<file path="config.mk">
export PLATFORM = ihp-sg13g2
export DESIGN_NAME = fanin_event_collector_flat
export DESIGN_NICKNAME = d
export VERILOG_FILES = /design/src/rtl/fanin_event_collector_if.sv /design/src/rtl/fanin_event_collector.sv /design/src/flat_wrapper.sv
export SDC_FILE = /design/constraint.sdc
export NUM_CORES = 1
export LEC_CHECK = 0
export BUFFER_PORTS_ARGS = -buffer_cell sg13g2_buf_2
export CORE_MARGIN = 22
export CORE_UTILIZATION = 35
export DETAILED_ROUTE_END_ITERATION = 8
export GPL_ROUTABILITY_DRIVEN = 0
export GPL_TIMING_DRIVEN = 0
export PLACE_DENSITY_LB_ADDON = 0.3
export SETUP_SLACK_MARGIN = 0.2
export SLEW_MARGIN = 15
export SYNTH_ARGS = -nofsm -noshare
export SYNTH_HDL_FRONTEND = slang
export SYNTH_SLANG_ARGS = --single-unit
export TNS_END_PERCENT = 5
</file>
<file path="constraint.sdc">
create_clock -name clk -period 13.3 [get_ports clk]
set_input_delay 0.665 -clock clk [delete_from_list [all_inputs] [get_ports clk]]
set_output_delay 0.665 -clock clk [all_outputs]
set_load 0.01 [all_outputs]
</file>
<file path="src/rtl/fanin_event_collector_if.sv">
// Event fan-in channel: N event pulse lines in, one indexed valid/ready
// stream out, plus status (busy, drop_cnt).
//   in        : N-bit event pulses (master -> collector)
//   out_valid : presented event is valid (collector -> master)
//   out_idx   : source index of presented event (collector -> master)
//   out_ready : consumer accepts presented event (master -> collector)
//   busy      : events pending or presented (collector -> master)
//   drop_cnt  : saturating count of merged events (collector -> master)
interface fanin_event_collector_if #(
  parameter int unsigned N    = 20,
  parameter int unsigned IDXW = 5,
  parameter int unsigned CNTW = 8
);
  logic [N-1:0]    in;
  logic            out_valid;
  logic [IDXW-1:0] out_idx;
  logic            out_ready;
  logic            busy;
  logic [CNTW-1:0] drop_cnt;

  modport master (
    output in, out_ready,
    input  out_valid, out_idx, busy, drop_cnt
  );

  modport slave (
    input  in, out_ready,
    output out_valid, out_idx, busy, drop_cnt
  );
endinterface

</file>
<file path="src/rtl/fanin_event_collector.sv">
// Collects single-cycle event pulses from N sources into per-source pending
// bits and serializes them round-robin onto one registered valid/ready stream.
// A second event on a source whose pending bit is still set (and not being
// granted) is merged and counted in a saturating drop counter.
// Ports:
//   clk : clock, rising edge
//   rst : synchronous active-high reset
//   evt : event channel (slave side), see fanin_event_collector_if
module fanin_event_collector #(
  parameter int unsigned N    = 20,
  parameter int unsigned IDXW = 5,
  parameter int unsigned CNTW = 8
) (
  input logic                   clk,
  input logic                   rst,
  fanin_event_collector_if.slave evt
);

  localparam int unsigned CW = $clog2(N + 1);
  localparam int unsigned SW = CNTW + CW;

  logic [N-1:0]    r_pending;
  logic            r_out_valid;
  logic [IDXW-1:0] r_out_idx;
  logic [IDXW-1:0] r_ptr;
  logic [CNTW-1:0] r_drop_cnt;

  logic            w_slot_free;
  logic            w_found;
  logic [IDXW-1:0] w_grant_idx;
  logic [IDXW:0]   w_cand;
  logic            w_grant;
  logic [N-1:0]    w_grant_mask;
  logic [N-1:0]    w_merge;
  logic [CW-1:0]   w_nmerge;
  logic [SW-1:0]   w_sum;
  logic [CNTW-1:0] w_drop_next;

  assign w_slot_free = !r_out_valid || evt.out_ready;

  // Round-robin search starting just after ptr; ptr itself is visited last.
  always_comb begin
    w_found     = 1'b0;
    w_grant_idx = r_ptr;
    w_cand      = '0;
    for (int unsigned off = 1; off <= N; off++) begin
      w_cand = {1'b0, r_ptr} + (IDXW+1)'(off);
      if (w_cand >= (IDXW+1)'(N))
        w_cand = w_cand - (IDXW+1)'(N);
      if (!w_found && r_pending[w_cand[IDXW-1:0]]) begin
        w_found     = 1'b1;
        w_grant_idx = w_cand[IDXW-1:0];
      end
    end
  end

  assign w_grant = w_slot_free && w_found;

  always_comb begin
    w_grant_mask = '0;
    for (int unsigned i = 0; i < N; i++)
      w_grant_mask[i] = w_grant && (w_grant_idx == IDXW'(i));
  end

  // A source whose pending bit is being granted this edge can absorb a new
  // pulse without loss; only the remaining collisions are drops.
  assign w_merge = evt.in & r_pending & ~w_grant_mask;

  always_comb begin
    w_nmerge = '0;
    for (int unsigned i = 0; i < N; i++)
      w_nmerge = w_nmerge + CW'(w_merge[i]);
  end

  always_comb begin
    w_sum       = SW'(r_drop_cnt) + SW'(w_nmerge);
    w_drop_next = (w_sum > SW'({CNTW{1'b1}})) ? '1 : w_sum[CNTW-1:0];
  end

  always_ff @(posedge clk) begin
    if (rst) begin
      r_pending   <= '0;
      r_out_valid <= 1'b0;
      r_out_idx   <= '0;
      r_ptr       <= IDXW'(N - 1);
      r_drop_cnt  <= '0;
    end else begin
      r_pending  <= (r_pending & ~w_grant_mask) | evt.in;
      r_drop_cnt <= w_drop_next;
      if (w_slot_free) begin
        r_out_valid <= w_found;
        if (w_found) begin
          r_out_idx <= w_grant_idx;
          r_ptr     <= w_grant_idx;
        end
      end
    end
  end

  assign evt.out_valid = r_out_valid;
  assign evt.out_idx   = r_out_idx;
  assign evt.drop_cnt  = r_drop_cnt;
  assign evt.busy      = (|r_pending) || r_out_valid;

endmodule

</file>
<file path="src/flat_wrapper.sv">
// flat-port wrapper written by rule: the top's interface ports become plain ports
module fanin_event_collector_flat 
#(
  parameter int unsigned N    = 20,
  parameter int unsigned IDXW = 5,
  parameter int unsigned CNTW = 8
)
  (clk, rst, evt_in, evt_out_ready, evt_out_valid, evt_out_idx, evt_busy, evt_drop_cnt);
  fanin_event_collector_if #(.N(N), .IDXW(IDXW), .CNTW(CNTW)) evt_i ();
  input logic clk;
  input logic rst;
  input wire logic [$bits(evt_i.in)-1:0] evt_in;
  input wire logic [$bits(evt_i.out_ready)-1:0] evt_out_ready;
  output wire logic [$bits(evt_i.out_valid)-1:0] evt_out_valid;
  output wire logic [$bits(evt_i.out_idx)-1:0] evt_out_idx;
  output wire logic [$bits(evt_i.busy)-1:0] evt_busy;
  output wire logic [$bits(evt_i.drop_cnt)-1:0] evt_drop_cnt;
  assign evt_i.in = evt_in;
  assign evt_i.out_ready = evt_out_ready;
  assign evt_out_valid = evt_i.out_valid;
  assign evt_out_idx = evt_i.out_idx;
  assign evt_busy = evt_i.busy;
  assign evt_drop_cnt = evt_i.drop_cnt;
  fanin_event_collector #(.N(N), .IDXW(IDXW), .CNTW(CNTW)) u_core (.clk(clk), .rst(rst), .evt(evt_i));
endmodule
</file>
# Word-level counts from Yosys, hierarchy flattened
# Cells that the tools add are included.
dict set report classes {
  add_sub_neg 60
  n_lt_le_gt_ge 41
  n_eq_ne 19
  n_mux 101
  n_bitwise 5
  reduce_logical 65
}
# cell n
set ops {}
lappend ops {{$mux W5} 40}
lappend ops {{$ge A6 B5 Y1 const B} 20}
lappend ops {{$lt A5 B6 Y1 const B} 20}
lappend ops {{$bmux W1 S5} 20}
lappend ops {{$sub A5 B5 Y5 const B} 20}
lappend ops {{$add A5 B1 Y5} 18}
lappend ops {{$and A20 B20 Y20} 3}
lappend ops {{$add A5 B4 Y6 const B} 8}
lappend ops {{$eq A5 B4 Y1 const B} 8}
lappend ops {{$logic_and A1 B1 Y1} 40}
lappend ops {{$mux W1} 40}
lappend ops {{$add A5 B5 Y6 const B} 5}
lappend ops {{$add A5 B3 Y6 const B} 4}
lappend ops {{$eq A5 B3 Y1 const B} 4}
lappend ops {{$eq A5 B5 Y1 const B} 4}
lappend ops {{$logic_not A1 Y1} 20}
lappend ops {{$not A20 Y20} 1}
lappend ops {{$or A20 B20 Y20} 1}
lappend ops {{$reduce_or A20 Y1} 1}
lappend ops {{$gt A13 B8 Y1 const B} 1}
lappend ops {{$add A5 B2 Y6 const B} 2}
lappend ops {{$eq A5 B2 Y1 const B} 2}
lappend ops {{$add A8 B5 Y9} 1}
lappend ops {{$mux W8} 1}
lappend ops {{6 further kinds} 7}
dict set report word_totals {
  ff_bits 39
  out_inout_bits 15
  wordCells 296
}

# Logic depth before layout (Yosys ltp)
# Gate-level depths: netlist of the first run.
dict set report depth {
  word_depth 89
  ltp_mapped 42
}

# Worst setup path after synthesis of the first run
# Ideal clock, no wire load.
dict set report synth_path {
  path_type {flip-flop to flip-flop}
  start {register u_core.r_ptr[1]}
  end {register u_core.r_drop_cnt[1], in the netlist u_core.evt.drop_cnt[1]}
  setup_time_ps 128
  arrival_ps 4951
  t_required_ps 13172
  setup_slack_ps 8221
  stages_incl_launch_ff 40
  period_less_slack_ps 5079
  cell_sequence {dfrbpq_1 -> buf_16 -> mux2_1 -> buf_4 -> mux4_1 -> a221oi_1 -> and4_1 -> buf_2 -> nand4_1 -> nand3b_1 -> buf_4 -> nor4_2 -> and4_1 -> buf_4 -> mux2_2 -> and2_1 -> a21o_1 -> buf_2 -> [4 not listed] -> xor2_1 -> or3_2 -> buf_8 -> and3_2 -> o21ai_1 -> and2_1 -> buf_8 -> xor2_1 -> xnor2_1 -> xnor2_1 -> a21o_2 -> a21o_2 -> nand4_1 -> nand4_1 -> buf_2 -> nand3_1 -> buf_4 -> o21ai_1}
}
dict set report synth_between {
  elab_chain_len 89
}
# item line_no
set synth_rtl {}
lappend synth_rtl {{start, declared} fanin_event_collector.sv:25} ;# logic [IDXW-1:0] r_ptr;
lappend synth_rtl {{start signal, assigned} fanin_event_collector.sv:85} ;# r_ptr <= IDXW'(N - 1);
lappend synth_rtl {{start signal, assigned} fanin_event_collector.sv:94} ;# r_ptr <= w_grant_idx;
lappend synth_rtl {{$add A5 B1 Y6} fanin_event_collector.sv:47} ;# w_cand = {1'b0, r_ptr} + (IDXW+1)'(off);
lappend synth_rtl {{$sub A5 B5 Y5 / $ge A6 B5 Y1 (equally long branches)} {fanin_event_collector.sv:49, fanin_event_collector.sv:48}}
lappend synth_rtl {{$mux W5} fanin_event_collector.sv:48} ;# if (w_cand >= (IDXW+1)'(N))
lappend synth_rtl {{$bmux W1 S5} fanin_event_collector.sv:50} ;# if (!w_found && r_pending[w_cand[IDXW-1:0]]) begin
lappend synth_rtl {{$mux W1 (not written as such)} fanin_event_collector.sv:50}
lappend synth_rtl {{$mux W1} fanin_event_collector.sv:50}
lappend synth_rtl {{$logic_not A1 Y1} fanin_event_collector.sv:50}
lappend synth_rtl {{$logic_and A1 B1 Y1} fanin_event_collector.sv:50}
lappend synth_rtl {{[57 not listed]} -}
lappend synth_rtl {{$not A20 Y20 *} fanin_event_collector.sv:67} ;# assign w_merge = evt.in & r_pending & ~w_grant_mask;
lappend synth_rtl {{$and A20 B20 Y20 *} fanin_event_collector.sv:67}
lappend synth_rtl {{$add A1 B1 Y2} fanin_event_collector.sv:72} ;# w_nmerge = w_nmerge + CW'(w_merge[i]);
lappend synth_rtl {{$add A5 B1 Y5 (17 in series)} fanin_event_collector.sv:72}
lappend synth_rtl {{$add A5 B1 Y5 *} fanin_event_collector.sv:72}
lappend synth_rtl {{$add A8 B5 Y9 *} fanin_event_collector.sv:76} ;# w_sum = SW'(r_drop_cnt) + SW'(w_nmerge);
lappend synth_rtl {{$gt A13 B8 Y1} fanin_event_collector.sv:77} ;# w_drop_next = (w_sum > SW'({CNTW{1'b1}})) ? '1 : w_sum[CNTW-1:0];
lappend synth_rtl {{$mux W8 *} fanin_event_collector.sv:77}
lappend synth_rtl {{end signal, assigned} fanin_event_collector.sv:89} ;# r_drop_cnt <= w_drop_next;
lappend synth_rtl {{end, declared} fanin_event_collector.sv:26} ;# logic [CNTW-1:0] r_drop_cnt;
# Every way passes the cells marked *; elsewhere a longest branch is shown, timed or not. The select of a mux whose other input is x is not followed.
# A chain may end at the register's enable or synchronous reset.

# Worst setup path after layout of the first run
dict set report layout_path {
  start {register u_core.r_ptr[3]}
  end {register u_core.r_drop_cnt[1], in the netlist u_core.evt.drop_cnt[1]}
}
# Same word-level chain as after synthesis.

==> results of run 1 <==
==> cell families after synthesis <==
logic type,count (synthesis)
AND/OR/NAND/NOR,644
flip-flops,37
buffers and inverters,228
multiplexers,75
other,1
AO/OA/AOI/OAI,405
XOR/XNOR,46
==> synth_stat cells (28+ instances only) <==
| cell type | instances |
|---|---|
| o21ai_1 | 161 |
| nand2_1 | 115 |
| and2_1 | 46 |
| a21o_1 | 34 |
| buf_4 | 31 |
| nor2_1 | 118 |
| nor3_1 | 60 |
| xnor2_1 | 35 |
| nand2b_1 | 49 |
| a221oi_1 | 49 |
| buf_2 | 36 |
| or2_1 | 35 |
| dfrbpq_1 | 37 |
| buf_1 | 96 |
| nor4_1 | 28 |
| a22oi_1 | 35 |
| mux2_1 | 52 |
| nand3_1 | 59 |
| a21oi_1 | 118 |
| inv_1 | 55 |
| nand4_1 | 30 |
==> metrics by stage <==
step / worst slack [ns] / cells / hold slack, ns / cell area (µm²)
after floorplan: 8.22 / 1472 / 0.303 / 16600
after global placement: 7.19 / 1508 / 0.291 / 17000
after detailed placement: 6.05 / 1609 / 0.291 / 17700
after CTS: 6.01 / 1621 / 0.299 / 17900
after global routing: 5.33 / 1621 / 0.318 / 17900
final: 5.86 / 1621 / 0.296 / 17900
==> metal layers <==
metal	up-vias	global-route usage	routed length, µm
Metal5	-	0.00459	1380
Metal4	157	0.0263	9060
Metal3	1074	0.179	26100
Metal2	5707	0.263	24500
Metal1	5493	-	-
==> registers in the layout, indices dropped and copies added (netlist names) <==
signal	flops
u_core.r_pending	20
u_core.evt.out_valid	1
u_core.r_ptr	5
u_core.evt.drop_cnt	8
u_core.evt.out_idx	3
==> layout by cell type, fill, tap and decap left out, types with 34 or more instances in the layout <==
| cell type | instances |
|---|---|
| inv_1 | 58 |
| buf_1 | 197 |
| o21ai_1 | 161 |
| a21o_1 | 34 |
| a21oi_1 | 118 |
| xnor2_1 | 35 |
| nor2_1 | 118 |
| a22oi_1 | 35 |
| nand3_1 | 59 |
| nand2_1 | 115 |
| nand2b_1 | 49 |
| tiehi | 37 |
| dfrbpq_1 | 37 |
| or2_1 | 35 |
| mux2_1 | 52 |
| nor3_1 | 60 |
| and2_1 | 46 |
| buf_2 | 72 |
| a221oi_1 | 49 |
==> layout make-up <==
cell class | instances | area, µm² | area share
sequential | 37 | 1810 | 0.101
clock inverter | 3 | 16.3 | 0.000911
buffer | 173 | 1750 | 0.0978
clock buffer | 9 | 212 | 0.0118
inverter | 55 | 299 | 0.0167
multi-input combinational | 1170 | 12500 | 0.697
tie | 37 | 269 | 0.0150
timing repair buffer | 137 | 1060 | 0.0591
==> worst max-delay path: cells and delay by family (launching register included) <==
| kind | cells | cell delay [ns] |
|---|---|---|
| buffers and inverters | 23 | 3.85 |
| AO/OA/AOI/OAI | 10 | 1.43 |
| XOR/XNOR | 6 | 0.98 |
| AND/OR/NAND/NOR | 7 | 0.86 |
| flip-flops | 1 | 0.21 |
==> path summary, 6_finish.rpt <==
| path | start | end | slack [ns] | depth (start not counted) |
|---|---|---|---|---|
| hold / removal | u_core.evt.out_idx[0] | u_core.evt.out_idx[0] | 0.30 | 2 |
| setup reg to reg | u_core.r_ptr[3] | u_core.evt.drop_cnt[1] | 5.86 | 46 |
| hold reg to reg | u_core.evt.out_idx[0] | u_core.evt.out_idx[0] | 0.30 | 2 |
| setup / recovery | u_core.r_ptr[3] | u_core.evt.drop_cnt[1] | 5.86 | 46 |
==> results.md, run 1 <==
- Crit. End Element: flip-flop
- XOR/XNOR share of the synthesized area: 0.0408
- Syn Area/Cell: 11.4 µm²
- CTS H-Tree Depth: 3
- Vias: 12431
- Vias/cell: 7.67
- Largest family of logic cells by synthesized area: simple AND/OR/NAND/NOR gates
- Max-cap violations: 0
- Final WL: 61100 µm
- Clock net sink count: 37
- Ys Warns: 1
- Tmin final: 7.44 ns
- Latest clock arrival within the worst-skew pair: 0.17 ns
- Grt ovf: 0
- Startpoint Class: flip-flop
- Worst-margin pin slew: 0.519 ns
- Cell area after synthesis: 16400 µm²
- Final setup fails: 0
- Antenna Violating Nets Remaining: 0
- Boundary Pins: 38
- Max-fanout violation count: 0
- Ys flop type: dfrbpq_1
- First-pass GRT wire length: 88300 µm
- Antenna Cells: 0
- Leading area contributor after synthesis: dfrbpq_1
- Initial antenna violation count: 0
- Critical path arrival: 7.49 ns
- Fmax achieved: 0.134 GHz
- Drt first-iter violations: 1434
- # fillers: 3215
- Post-synthesis mux area share: 0.108
- Die height: 260 µm
- Setup Skew: 0.00309 ns
- CTS Hold Bufs: 0
- Cell Rows: 57
- Clock slew at reported path FFs: 0.03 ns
- CP peak stage delay: 0.29 ns
- DRC viols: 0
- Tcrit/Tclk final: 0.560
- Post-synth top area share: 0.111
- CTS root buf: buf_8
- Largest net degree at the start of global routing: 9
- Die Span X: 260 µm
- Seq/Total Area, Yosys: 0.111
- Post-synthesis compound-gate area fraction: 0.255
- Cts bufs inserted: 9
- Post-CTS Resized: 0
- Fin. Hold Viols: 0
- DR WL/cell: 37.7 µm
- RSZ-0062 raised after global routing: false
- HP Class: reg2reg
- Netlist cell types: 42
- Tap cell count: 0
- Critical path class: reg2reg
- Share of layout cells above drive strength 1: 0.0925
- Status: finished, final reports clean
- Clock buffer depth: 2
- Crit-path max FO: 8
- Number of global-route vias before repair: 11650
- PortBufs: 36
- Data required time of the worst path: 13.34 ns
- Worst path most repeated cell: buf_1
- Slew margin rel.: 0.793
- Synthesized instance count: 1436
- Simple-gate share of the synthesized area: 0.360
- CP max-delay cell: o21ai_1
- Seq cells post-synth: 37
- Die area: 67700 µm²
- Fin Setup TNS: 0 ns
- CTS tree: done
- Core area: 46500 µm²
- Pins Over Slew Limit: 0
- Drt pass-1 iters: 5
- Ranking of synthesized cells by area: dfrbpq_1 (11%), o21ai_1 (8.9%), a21oi_1 (6.5%), mux2_1 (5.8%), nor2_1 (5.2%)
- # Post-CTS Setup Buffers: 0
- All-Layer GR Usage: 0.115
- Initial core utilization: 0.352
- Nets@finish: 1643
- P&R area growth vs syn: 9.47%
- Fin util: 0.385
- Hpwl dp: 50700 µm
Power of run 1 is not shown: default switching activity piles up to over one toggle a cycle in this logic, so the estimate is an artifact.
==> run 2: changes to the inputs <==
--- a/config.mk
+++ b/config.mk
@@ -5,6 +5,7 @@
 export SDC_FILE = /design/constraint.sdc
 export NUM_CORES = 1
 export LEC_CHECK = 0
+export ABC_AREA = 1
 export BUFFER_PORTS_ARGS = -buffer_cell sg13g2_buf_2
 export CORE_MARGIN = 22
 export CORE_UTILIZATION = 35
==> constraint.sdc (replaced) <==
create_clock -name clk -period 7.5 [get_ports clk]
set_input_delay 0.375 -clock clk [delete_from_list [all_inputs] [get_ports clk]]
set_output_delay 0.375 -clock clk [all_outputs]
set_load 0.01 [all_outputs]
==> run 2 against run 1 <==
Die area fell by 29%. Worst setup slack got worse by 5.1 ns. Maximum frequency rose by 11%. Non-clock buffer count fell by 185. Critical endpoint is now u_core.evt.drop_cnt[2]. Largest cell class unchanged.
==> results.md, run 2 <==
- Largest family of logic cells by synthesized area: simple AND/OR/NAND/NOR gates
- Worst-margin pin slew: 0.347 ns
- Netlist cell types: 35
- GRT Metal4 Usage: 0.00762
- Critical path arrival: 6.74 ns
- Tap cell count: 0
- Cts bufs inserted: 9
- CP max-delay cell: dfrbpq_1
- Max-fanout violation count: 0
- PortBufs: 36
- Tmin final: 6.70 ns
- Fmax achieved: 0.149 GHz
- Slew margin rel.: 0.861
- Pins Over Slew Limit: 0
- Drt pass-1 iters: 5
- Hpwl dp: 24900 µm
- Largest net degree at the start of global routing: 9
- Initial antenna violation count: 0
- Largest delay share family, worst path: simple AND/OR/NAND/NOR gates
- Post-synthesis mux area share: 0
- Cell Rows: 46
- Core area: 30500 µm²
- Boundary Pins: 38
- Max-cap violations: 0
- Vias: 7595
- Nets@finish: 1272
- Simple-gate share of the synthesized area: 0.497
- Antenna Violating Nets Remaining: 0
- Worst path most repeated cell: nand2_2
- Fin Setup TNS: 0 ns
- Commonest cells in the netlist: nand2_1 (251), nor2_1 (172), inv_1 (140)
- Initial core utilization: 0.355
- Critical path class: reg2reg
- Number of global-route vias before repair: 7148
- Leading area contributor after synthesis: nand2_1
- Ys Warns: 1
- Ys flop type: dfrbpq_1
- Ranking of synthesized cells by area: nand2_1 (17%), dfrbpq_1 (17%), nor2_1 (12%), a21oi_1 (9.0%), inv_1 (7.0%)
- CTS root buf: buf_8
- Clock buffer depth: 2
- Die height: 220 µm
- Status: finished, final reports clean
- Metal3 global-route usage: 0.125
- Clock net sink count: 37
- Final setup fails: 0
- CTS tree: done
- Data required time of the worst path: 7.54 ns
- Share of layout cells above drive strength 1: 0.122
- Crit. End Element: flip-flop
- Metal2 GRT Util: 0.193
- Die area: 48400 µm²
- Most frequent cells in the layout: nand2_1 (247), nor2_1 (171), inv_1 (141)
- Cell area after synthesis: 10800 µm²
- Setup Skew: 0.00318 ns
- Grt ovf: 0
- CTS Hold Bufs: 0
- Crit-path max FO: 8
- P&R area growth vs syn: 11.6%
- Syn Area/Cell: 9.73 µm²
- WP buf/inv: 16
- Clock slew at reported path FFs: 0.03 ns
- Antenna Cells: 0
- CTS H-Tree Depth: 3
- Post-synth top area share: 0.168
- Most common cell after layout, fill and taps aside: nand2_1
- Most Crowded Layer GR: Metal2
- First-pass GRT wire length: 44400 µm
- XOR/XNOR share of the synthesized area: 0.0415
- Vias/cell: 6.08
- All-Layer GR Usage: 0.0794
- Fin. Hold Viols: 0
- DRC viols: 0
- Max reg flops: 20
- DR WL/cell: 23.5 µm
- Final WL: 29300 µm
- Synthesized instance count: 1115
- Tcrit/Tclk final: 0.893
- RSZ-0062 raised after global routing: false
- Latest clock arrival within the worst-skew pair: 0.17 ns
- Die Span X: 220 µm
- CP peak stage delay: 0.19 ns
- Drt first-iter violations: 469
- HP Class: reg2reg
- Startpoint Class: flip-flop
- Top reg by flops: u_core.r_pending
- Most frequent cell after synthesis: nand2_1
- Seq cells post-synth: 37
- Seq/Total Area, Yosys: 0.167
- Post-synthesis compound-gate area fraction: 0.181
## run 2: cell types whose count changed in the layout (fill, tap and decap cells not counted), sizes merged, moves of 55 or more
| cell | change |
|---|---|
| nor2 | +62 |
| inv | +91 |
| nand2 | +159 |
| buf | -185 |
| o21ai | -101 |
| mux2 | -55 |
## run 2: cell type report
class                      instances  area (µm²)
multi-input combinational        893        7820
sequential                        37        1810
inverter                         146         816
tie                               37         269
timing repair buffer              87         733
fill                            2161       18400
buffer                            38         425
clock buffer                       9         212
clock inverter                     3        16.3
## run 2: logic make-up after synthesis
logic type | Yosys count
other cells | 1
buf+inv | 184
compound gates | 201
flops | 37
xor+xnor | 31
simple gates | 661
## run 2: path summary, 6_finish.rpt
kind                               from                endpoint  depth (start not counted)  slack [ns]
setup / recovery        u_core.r_ptr[1]  u_core.evt.drop_cnt[2]                         62        0.80
hold / removal    u_core.evt.out_idx[1]   u_core.evt.out_idx[1]                          2        0.31
setup reg to reg        u_core.r_ptr[1]  u_core.evt.drop_cnt[2]                         62        0.80
hold reg to reg   u_core.evt.out_idx[1]   u_core.evt.out_idx[1]                          2        0.31
## run 2: worst min-delay path, stage by stage, from the launching register on
cell	delay, ns
dfrbpq_1	0.18
nand2_1	0.04
a21oi_1	0.05
## run 2: metrics by stage
step / setup WS [ns] / hold slack, ns / cell area (µm²) / instances / utilization
after CTS: 0.445 / 0.310 / 11800 / 1220 / 0.387
after floorplan: 2.17 / 0.308 / 11100 / 1151 / -
after detailed placement: 0.505 / 0.302 / 11600 / 1208 / 0.379
final: 0.800 / 0.307 / 12100 / 1250 / 0.396
after global placement: 0.997 / 0.299 / 11400 / 1187 / 0.374
after global routing: 0.0921 / 0.334 / 12100 / 1250 / 0.396
## run 2: timing repair
item	4_1_cts	5_1_grt
endpoints found under the setup margin	0	8
gates resized for setup	0	23
setup buffers	0	30
## run 2: layer usage
metal   up-vias  part of all wire  wire length (µm)
Metal4       10             0.090              2630
Metal2     3437              0.47             13800
Metal1     3823                 -                 -
Metal3      325              0.44             12800
Metal5        -            0.0011                31
Power of run 2 is left out for the same reason.
==> run 3: changes to the inputs <==
--- a/config.mk
+++ b/config.mk
@@ -12,8 +12,9 @@
 export DETAILED_ROUTE_END_ITERATION = 8
 export GPL_ROUTABILITY_DRIVEN = 0
 export GPL_TIMING_DRIVEN = 0
-export PLACE_DENSITY_LB_ADDON = 0.3
+export PLACE_DENSITY_LB_ADDON = 0.2
 export SETUP_SLACK_MARGIN = 0.2
+export SKIP_CTS_REPAIR_TIMING = 1
 export SLEW_MARGIN = 15
 export SYNTH_ARGS = -nofsm -noshare
 export SYNTH_HDL_FRONTEND = slang
==> run 3 against run 2 <==
Register-to-register slack worse by 0.02 ns. Clock-buffer cell count unchanged. Worst setup slack worse by 0.023 ns. Maximum frequency down 0.34%. Cell area up 0.49%. Utilization up 0.20 points. First-iteration DRC count unchanged. Via count up 0.25%. Global-route usage up 0.30 points. Worst hold slack worse by 0.0037 ns. Highest routed layer unchanged. Sequential cell count unchanged.
==> results.md, run 3 (synthesis results as in run 2) <==
- Status: finished, final reports clean
- Setup Skew: 0.00546 ns
- Crit. End Element: flip-flop
- Critical path arrival: 6.77 ns
- Grt ovf: 0
- Top reg by flops: u_core.r_pending
- Max-fanout violation count: 0
- Vias: 7614
- Cell Rows: 46
- Crit path from: u_core.r_ptr[1]
- Crit-path max FO: 8
- CP max-delay cell: nand3_1
- Largest net degree at the start of global routing: 9
- Tcrit/Tclk final: 0.896
- Final setup fails: 0
- Die height: 220 µm
- Final WL: 30400 µm
- CTS H-Tree Depth: 3
- Fin. Hold Viols: 0
- First-pass GRT wire length: 45400 µm
- Drt first-iter violations: 469
- Metal2 WL: 14500 µm
- DRC viols: 0
- Die area: 48400 µm²
- HP Class: reg2reg
- CTS tree: done
- Fmax achieved: 0.149 GHz
- Share of layout cells above drive strength 1: 0.121
- Most frequent cells in the layout: nand2_1 (249), nor2_1 (171), inv_1 (143)
- Max-cap violations: 0
- PortBufs: 36
- Worst-margin pin slew: 0.359 ns
- Tap cell count: 0
- Clock net sink count: 37
- Fin Setup TNS: 0 ns
- Die Span X: 220 µm
- Max reg flops: 20
- Antenna Violating Nets Remaining: 0
- CP peak stage delay: 0.25 ns
- Clock buffer depth: 2
- Worst Slack Setup Final: 0.777 ns
- Pins Over Slew Limit: 0
- Most common cell after layout, fill and taps aside: nand2_1
- Cts bufs inserted: 9
- # fillers: 2182
- Critical path class: reg2reg
- RSZ-0062 raised after global routing: false
- Vias/cell: 6.06
- Core area: 30500 µm²
- Initial core utilization: 0.355
- DR WL/cell: 24.2 µm
- Slew margin rel.: 0.857
- Number of global-route vias before repair: 7077
- Worst path most repeated cell: nand2_2
- Antenna Cells: 0
- Metal4 wire len: 2840 µm
- Drt pass-1 iters: 5
- Tmin final: 6.72 ns
- Routed wl Metal3: 13000 µm
- FF-to-FF Start: u_core.r_ptr[1]
- Initial antenna violation count: 0
- Clock slew at reported path FFs: 0.03 ns
- Data required time of the worst path: 7.55 ns
- All-Layer GR Usage: 0.0825
- Latest clock arrival within the worst-skew pair: 0.18 ns
- CTS root buf: buf_8
- Startpoint Class: flip-flop
- P&R area growth vs syn: 12.2%
- Hpwl dp: 26000 µm
- Pre-CTS setup slack: 0.357 ns
- Min-delay src: u_core.evt.out_idx[1]
- Boundary Pins: 38
- Nets@finish: 1279
run 3: cell types whose count changed in the layout (fill, tap and decap cells not counted):
cell,previous run,this run
dfrbpq_2,0,1
buf_2,62,63
buf_1,52,57
buf_8,12,13
nand2_1,247,249
nand2_2,30,28
inv_2,6,4
dfrbpq_1,37,36
inv_1,141,143
run 3: final cells by class:
| cell class | count | area [µm²] | share of cell area |
|---|---|---|---|
| Tie cell | 37 | 269 | 0.0221 |
| Sequential cell | 37 | 1810 | 0.149 |
| Multi-Input combinational cell | 893 | 7810 | 0.642 |
| Timing Repair Buffer | 94 | 807 | 0.0664 |
| Buffer | 38 | 419 | 0.0345 |
| Clock buffer | 9 | 212 | 0.0174 |
| Clock inverter | 3 | 16.3 | 0.00134 |
| Inverter | 146 | 813 | 0.0668 |
run 3: path summary, 6_finish.rpt:
check,end,slack [ns],depth (start not counted)
setup / recovery,u_core.evt.drop_cnt[3],0.78,61
hold / removal,u_core.evt.out_idx[1],0.30,2
setup reg to reg,u_core.evt.drop_cnt[3],0.78,61
hold reg to reg,u_core.evt.out_idx[1],0.30,2
run 3: metrics by stage:
step | area, µm² | hold slack [ns] | util | std cells
finish | 12200 | 0.303 | 0.398 | 1257
global route | 12200 | 0.321 | 0.398 | 1257
CTS | 11800 | 0.306 | 0.387 | 1220
detailed placement | 11600 | 0.298 | 0.379 | 1208
global placement | 11400 | 0.303 | 0.374 | 1187
floorplan | 11100 | 0.308 | - | 1151
run 3: critical path: cells and delay by family (launching register included):
family          cells  cell delay [ns]
compound gates      6             0.54
xor+xnor            7             1.04
buf+inv            12             1.34
flops               1             0.18
simple gates       36             3.47
run 3: per-layer routing:
metal / global-route usage / part of all wire / vias to the layer above
Metal3: 0.127 / 0.43 / 333
Metal4: 0.00358 / 0.093 / 2
Metal1: - / - / 3828
Metal2: 0.209 / 0.48 / 3451
Metal5: 0 / 0.00049 / -
Power of run 3 is left out for the same reason.
